### src/rtl/seven_segment_pkg.sv
// Shared constants for the 7-segment scanner: segment slot indices,
// the hex-to-segment decode table ({g..a}), and the scan state encoding.
package seven_segment_pkg;

    localparam int SEG_A = 0;
    localparam int SEG_B = 1;
    localparam int SEG_C = 2;
    localparam int SEG_D = 3;
    localparam int SEG_E = 4;
    localparam int SEG_F = 5;
    localparam int SEG_G = 6;

    // Entry i is the active-high pattern for hex digit i; entry 0 sits in the low 7 bits.
    localparam logic [15:0][6:0] HEX_TO_SEG = {
        7'h71, 7'h79, 7'h5E, 7'h39, 7'h7C, 7'h77, 7'h6F, 7'h7F,
        7'h07, 7'h7D, 7'h6D, 7'h66, 7'h4F, 7'h5B, 7'h06, 7'h3F
    };

    typedef enum logic {
        SCAN_DEAD,
        SCAN_DRIVE
    } scan_state_t;

endpackage

### src/rtl/seven_segment_hex_decoder.sv
// Combinational hex nibble to active-high segment pattern {g,f,e,d,c,b,a}.
module seven_segment_hex_decoder
    import seven_segment_pkg::*;
(
    input  logic [3:0] nibble,
    output logic [6:0] segments
);

    always_comb begin
        segments = HEX_TO_SEG[nibble];
    end

endmodule

### src/rtl/seven_segment_display_scanner.sv
// Time-multiplexed 7-segment driver with a dead cycle between digits.
// Optional build macro SEVSEG_LEADING_ZERO_BLANK_EN blanks leading zero digits.
//
// state      | meaning
// SCAN_DEAD  | one cycle, all digits off, displayed word refreshed from value register
// SCAN_DRIVE | digit at index_q lit until prescaler wraps
module seven_segment_display_scanner
    import seven_segment_pkg::*;
#(
    parameter int DIGITS      = 4,
    parameter int REFRESH_DIV = 50000,
    parameter bit ACTIVE_LOW  = 1'b0,
    localparam int IDX_W      = (DIGITS > 1) ? $clog2(DIGITS) : 1
) (
    input  logic                  clock,
    input  logic                  reset,
    input  logic                  load,
    input  logic [4*DIGITS-1:0]   hex_value,
    input  logic                  display_enable,
    output logic [6:0]            segments,
    output logic [DIGITS-1:0]     digit_select,
    output logic [IDX_W-1:0]      digit_index
);

    localparam int PRE_W = $clog2(REFRESH_DIV);
    localparam logic [6:0]        SEG_OFF = {7{ACTIVE_LOW}};
    localparam logic [DIGITS-1:0] SEL_OFF = {DIGITS{ACTIVE_LOW}};

    scan_state_t           state_q, state_d;
    logic [PRE_W-1:0]      pre_q, pre_d;
    logic [IDX_W-1:0]      index_q, index_d;
    logic [4*DIGITS-1:0]   value_q, value_d;
    logic [4*DIGITS-1:0]   shown_q, shown_d;
    logic [6:0]            seg_q, seg_d;
    logic [DIGITS-1:0]     sel_q, sel_d;

    logic                  tick;
    logic [3:0]            nibble;
    logic [DIGITS-1:0]     onehot;
    logic                  blank;
    logic [6:0]            dec_seg;

    always_comb begin
        nibble = 4'h0;
        onehot = '0;
        for (int k = 0; k < DIGITS; k++) begin
            if (index_q == IDX_W'(k)) begin
                nibble    = shown_q[4*k +: 4];
                onehot[k] = 1'b1;
            end
        end
    end

`ifdef SEVSEG_LEADING_ZERO_BLANK_EN
    logic upper_zero;

    // Digit 0 is never blanked so a zero value still shows a single "0".
    always_comb begin
        upper_zero = 1'b1;
        blank      = 1'b0;
        for (int k = DIGITS - 1; k > 0; k--) begin
            upper_zero = upper_zero && (shown_q[4*k +: 4] == 4'h0);
            if ((index_q == IDX_W'(k)) && upper_zero) begin
                blank = 1'b1;
            end
        end
    end
`else
    always_comb begin
        blank = 1'b0;
    end
`endif

    seven_segment_hex_decoder u_decoder (
        .nibble   (nibble),
        .segments (dec_seg)
    );

    always_comb begin
        tick     = (pre_q == PRE_W'(REFRESH_DIV - 1));
        pre_d    = tick ? '0 : pre_q + PRE_W'(1);
        value_d  = load ? hex_value : value_q;
        shown_d  = shown_q;
        state_d  = state_q;
        index_d  = index_q;
        seg_d    = SEG_OFF;
        sel_d    = SEL_OFF;

        // Displayed word only changes while dark, so a DRIVE window never tears.
        if (state_q == SCAN_DEAD) begin
            shown_d = value_d;
        end

        case (state_q)
            SCAN_DEAD: begin
                state_d = SCAN_DRIVE;
            end
            SCAN_DRIVE: begin
                if (tick) begin
                    state_d = SCAN_DEAD;
                    index_d = (index_q == IDX_W'(DIGITS - 1)) ? '0 : index_q + IDX_W'(1);
                end
            end
            default: begin
                state_d = SCAN_DEAD;
            end
        endcase

        if ((state_q == SCAN_DRIVE) && display_enable) begin
            sel_d = ACTIVE_LOW ? ~onehot : onehot;
            seg_d = blank ? SEG_OFF : (ACTIVE_LOW ? ~dec_seg : dec_seg);
        end
    end

    always_ff @(posedge clock or posedge reset) begin
        if (reset) begin
            state_q <= SCAN_DEAD;
            pre_q   <= '0;
            index_q <= '0;
            value_q <= '0;
            shown_q <= '0;
            seg_q   <= SEG_OFF;
            sel_q   <= SEL_OFF;
        end else begin
            state_q <= state_d;
            pre_q   <= pre_d;
            index_q <= index_d;
            value_q <= value_d;
            shown_q <= shown_d;
            seg_q   <= seg_d;
            sel_q   <= sel_d;
        end
    end

    assign segments     = seg_q;
    assign digit_select = sel_q;
    assign digit_index  = index_q;

endmodule
### config.mk
export PLATFORM = ihp-sg13g2
export DESIGN_NAME = seven_segment_display_scanner
export DESIGN_NICKNAME = d
export VERILOG_FILES = /design/src/rtl/seven_segment_pkg.sv /design/src/rtl/seven_segment_hex_decoder.sv /design/src/rtl/seven_segment_display_scanner.sv
export SDC_FILE = /design/constraint.sdc
export NUM_CORES = 1
export LEC_CHECK = 0
export ABC_AREA = 1
export BUFFER_PORTS_ARGS = -buffer_cell sg13g2_buf_2
export CELL_PAD_IN_SITES_DETAIL_PLACEMENT = 1
export CELL_PAD_IN_SITES_GLOBAL_PLACEMENT = 2
export CORE_ASPECT_RATIO = 0.75
export CORE_MARGIN = 18
export CORE_UTILIZATION = 43
export DETAILED_ROUTE_END_ITERATION = 16
export GPL_TIMING_DRIVEN = 0
export PLACE_DENSITY_LB_ADDON = 0.12
export SETUP_SLACK_MARGIN = 0.2
export SLEW_MARGIN = 5
export SYNTH_ARGS = -nofsm -noshare
export SYNTH_HDL_FRONTEND = slang
export SYNTH_SLANG_ARGS = --single-unit
### constraint.sdc
create_clock -name clock -period 2.5 [get_ports clock]
set_input_delay 0.125 -clock clock [delete_from_list [all_inputs] [get_ports clock]]
set_output_delay 0.125 -clock clock [all_outputs]
set_load 0.005 [all_outputs]
==> flow_metrics.py <==
metrics = {
    "pwr": {
        "p_total_mw": 2.27,
        "power_density_nw_per_um2": 395,
        "ir_drop_mv": 3.32,
        "intPower_mw": 1.93,
        "seqPwrFrac_pct": 61.4,
        "power_switching_share_pct": 15.2,
        "power.leakage_nw": 308,
        "clockPowerShare_pct": 33.5,
        "power_frac_comb_pct": 5.1,
        "power.net_switching_mw": 0.345,
    },
    "worst_hold_path": {
        "hold_path_class": "in -> reg",
    },
    "outcome": {
        "failing_checks": "max-fanout violations",
        "outcome": "finished, violations left",
    },
    "logic_synthesis": {
        "synth_xor_xnor_area_share_pct": 2.13,
        "synth_area_per_cell_um2": 19.9,
        "synth_compound_area_share_pct": 6.74,
        "netlist.top_cell.by_area": "sg13g2_dfrbpq_1",
        "largest_family_of_logic_cells_by_synthesized_area": "simple AND/OR/NAND/NOR gates",
        "ys_seq_elements": 62,
        "synth-simple-area-share_pct": 13.3,
        "synth_sequential_area_ratio_pct": 63.7,
        "synthesis.area_um2": 4760,
        "synth_net_count": 259,
        "synthMostInstantiatedCell": "sg13g2_dfrbpq_1",
        "yosys_most_used_dff": "sg13g2_dfrbpq_1",
        "yosys_warnings": 1,
        "synth_mux_area_share_pct": 9.90,
        "postSynthCellCount": 239,
        "post_synth_most_frequent_cells": "sg13g2_dfrbpq_1, sg13g2_inv_1, sg13g2_mux2_1, sg13g2_nand2_1, sg13g2_nor2_1",
        "synth_cell_types": 23,
        "yosys.area.top_type_share_pct": 63.7,
        "post_synth_main_area_contributors": "sg13g2_dfrbpq_1, sg13g2_mux2_1, sg13g2_nand2_1",
    },
    "routing": {
        "wirelength_mm": 7.97,
        "route.vias.total": 1831,
        "drt-wirelength-per-cell_um": 25.2,
        "firstDrtPassIters": 4,
        "drc": 0,
        "postRouteAntennaNets": 0,
        "first_iter_violations": 54,
        "drt-vias-per-instance": 5.79,
    },
    "finish": {
        "nNetsFinal": 336,
        "area_delta_synth_final_pct": 20.8,
        "nFillCells": 659,
        "drive_gt1_share_pct": 17.4,
        "antenna_cells_inserted": 0,
        "layout.core_utilization_pct": 54.7,
        "final_cell_count_without_fillers": 316,
    },
    "worst_setup_path": {
        "timing.critical_path.mode_cell": "sg13g2_nor3_2",
        "worst_path_dominant_cell_family": "simple AND/OR/NAND/NOR gates",
        "worstPathBufferInverterCount": 0,
        "end_kind": "flip-flop",
        "worstPathMaxFanout": 5,
        "timing.critical_path.required_ns": 2.71,
        "timing.critical_path.slowest_cell_delay_ns": 0.32,
        "worst_ep_arrival_time_ns": 1.97,
        "worstPathCellList": "nand2_2, nor3_2, nand4_1, nor3_2, nand3_1, nor3_2, nand3_1, nand2_1, nor2b_2",
        "timing.critical_path.from_type": "flip-flop",
        "crit_path_top_delay_cell": "sg13g2_nand4_1",
        "crit_type": "reg -> reg",
    },
    "place": {
        "buffer_ports.inserted": 31,
        "gp_routability_congestion": 0.480,
        "number_of_instances_in_the_placed_design": 285,
        "detailedPlacementHpwl_mm": 5.82,
    },
    "floorplanning": {
        "core_area_um2": 10500,
        "tap_cells": 0,
        "starting_density_pct": 45.3,
        "fp.dieH_um": 127,
        "die-area_um2": 20000,
        "number_of_cell_rows": 23,
        "io-pin-count": 33,
        "width_of_the_die_um": 158,
    },
    "clock_tree": {
        "clkSlewWorstSetupHoldPaths_ns": 0.03,
        "cts_repair_resize_count": 0,
        "cts_made_buffers": 17,
        "htreeDepth": 4,
        "insertion_delay_ns": 0.33,
        "clock_tree_from_tritoncts": "built",
        "cell_chosen_for_the_clock_root": "sg13g2_buf_4",
        "cts.path.max_buffers": 2,
        "cts_setup_buffers": 0,
        "clock_sink_count": 62,
    },
    "grt": {
        "gr-usage-all-layers_pct": 5.88,
        "grt_pass1_vias": 2074,
        "grt_first_pass_wirelength_mm": 12.7,
        "grt_max_degree": 17,
        "grt_antenna_before_repair": 0,
        "grt-ovfl-total": 0,
    },
    "sta": {
        "number_of_max_fanout_violations_in_the_final_report": 1,
        "slew_headroom_pct": 86.9,
        "worst-slew-pin-transition_ns": 0.328,
        "final_setup_vio_count": 0,
        "rsz0062_at_grt": "no",
        "final_hold_viol_count": 0,
        "final_min_period_over_clock_period_pct": 70.3,
        "skew_ns": 0.00303,
        "totalNegativeSetupSlack_ns": 0,
        "fin_crit_ns": 1.76,
        "finalMaxSlewViolations": 0,
        "max_freq_mhz": 569,
    },
    "run": {
        "max-cap-violations": 0,
    },
}
==> power groups by stage <==
stage | Combinational [mW] | Clock [mW] | Sequential (mW)
6_report | 0.115 | 0.761 | 1.40
5_1_grt | 0.131 | 0.823 | 1.40
4_1_cts | 0.109 | 0.777 | 1.40
3_5_place_dp | 0.105 | 0 | 1.41
3_3_place_gp | 0.0981 | 0 | 1.41
2_1_floorplan | 0.0645 | 0 | 1.41
==> path summary, 6_finish.rpt <==
kind / from / to / slack [ns] / cells past startpoint
min in group asynchronous: reset / state_q / 0.14 / 3
max in group asynchronous: reset / shown_q[9] / 1.66 / 6
setup reg to reg: pre_q[0] / pre_q[15] / 0.74 / 9
hold reg to reg: pre_q[0] / pre_q[0] / 0.28 / 1
setup / recovery: pre_q[0] / pre_q[15] / 0.74 / 9
hold / removal: hex_value[10] / value_q[10] / 0.01 / 2
==> layout by cell type, fill, tap and decap left out <==
cell type / n
sg13g2_dfrbpq_1: 62
sg13g2_inv_1: 32
sg13g2_buf_2: 31
sg13g2_mux2_1: 26
sg13g2_nand2_1: 26
sg13g2_nor2_1: 21
sg13g2_buf_1: 20
sg13g2_o21ai_1: 17
sg13g2_buf_8: 16
sg13g2_a21oi_1: 13
sg13g2_dlygate4sd3_1: 12
sg13g2_nor3_1: 7
sg13g2_nand3_1: 5
sg13g2_nor2b_1: 4
sg13g2_xnor2_1: 4
sg13g2_and2_1: 3
sg13g2_nor3_2: 3
sg13g2_xor2_1: 3
sg13g2_a22oi_1: 2
sg13g2_nand2_2: 2
sg13g2_a221oi_1: 1
sg13g2_a21o_1: 1
sg13g2_nand4_1: 1
sg13g2_nor4_1: 1
sg13g2_nand2b_2: 1
sg13g2_nor2b_2: 1
sg13g2_buf_4: 1
==> sequential cells by signal (all words and copies together), names as in the netlist <==
register	cells
digit_index	2
digit_select	4
pre_q	16
segments	7
shown_q	16
state_q	1
value_q	16
==> repair_timing <==
action	CTS	global route
endpoints found under the setup margin	0	0
hold buffers	3	9
endpoints found under the hold margin	4	9
==> routing by layer <==
metal	track usage, %	wire [um]	vias to the layer above
Metal1	-	-	994
Metal2	12.9	4050	835
Metal3	10.8	3920	2
Metal4	0	2	0
Metal5	0	0	-
==> worst reg2reg max path, stage by stage, from the launching register on <==
cell             delay [ns]
sg13g2_dfrbpq_1        0.21
sg13g2_nand2_2         0.09
sg13g2_nor3_2          0.18
sg13g2_nand4_1         0.32
sg13g2_nor3_2          0.20
sg13g2_nand3_1         0.23
sg13g2_nor3_2          0.19
sg13g2_nand3_1         0.12
sg13g2_nand2_1         0.07
sg13g2_nor2b_2         0.04
==> stage by stage <==
stage / area, um^2 / hold WS (ns) / worst slack, ns
4_1_cts: 5610 / 0.00146 / 0.724
3_3_place_gp: 5050 / 0.268 / 0.631
5_1_grt: 5750 / 0.00578 / 0.523
3_5_place_dp: 5150 / 0.271 / 0.749
6_report: 5750 / 0.0145 / 0.742
2_1_floorplan: 4760 / 0.258 / 1.08
==> final cells by class <==
type / instances / area, um^2 / share of cell area [%]
sequential: 62 / 3040 / 52.8
clock inverter: 2 / 10.9 / 0.189
multi-input combinational: 142 / 1530 / 26.6
buffer: 5 / 36.3 / 0.631
clock buffer: 17 / 392 / 6.81
timing repair buffer: 58 / 586 / 10.2
inverter: 30 / 163 / 2.84
==> cells by family (layout without fill, tap and decap cells) <==
family | Yosys count | in the layout
buffers and inverters | 35 | 112
AND/OR/NAND/NOR | 75 | 75
multiplexers | 26 | 26
flip-flops | 62 | 62
AO/OA/AOI/OAI | 34 | 34
XOR/XNOR | 7 | 7
Power figures use the tool's default switching activity.
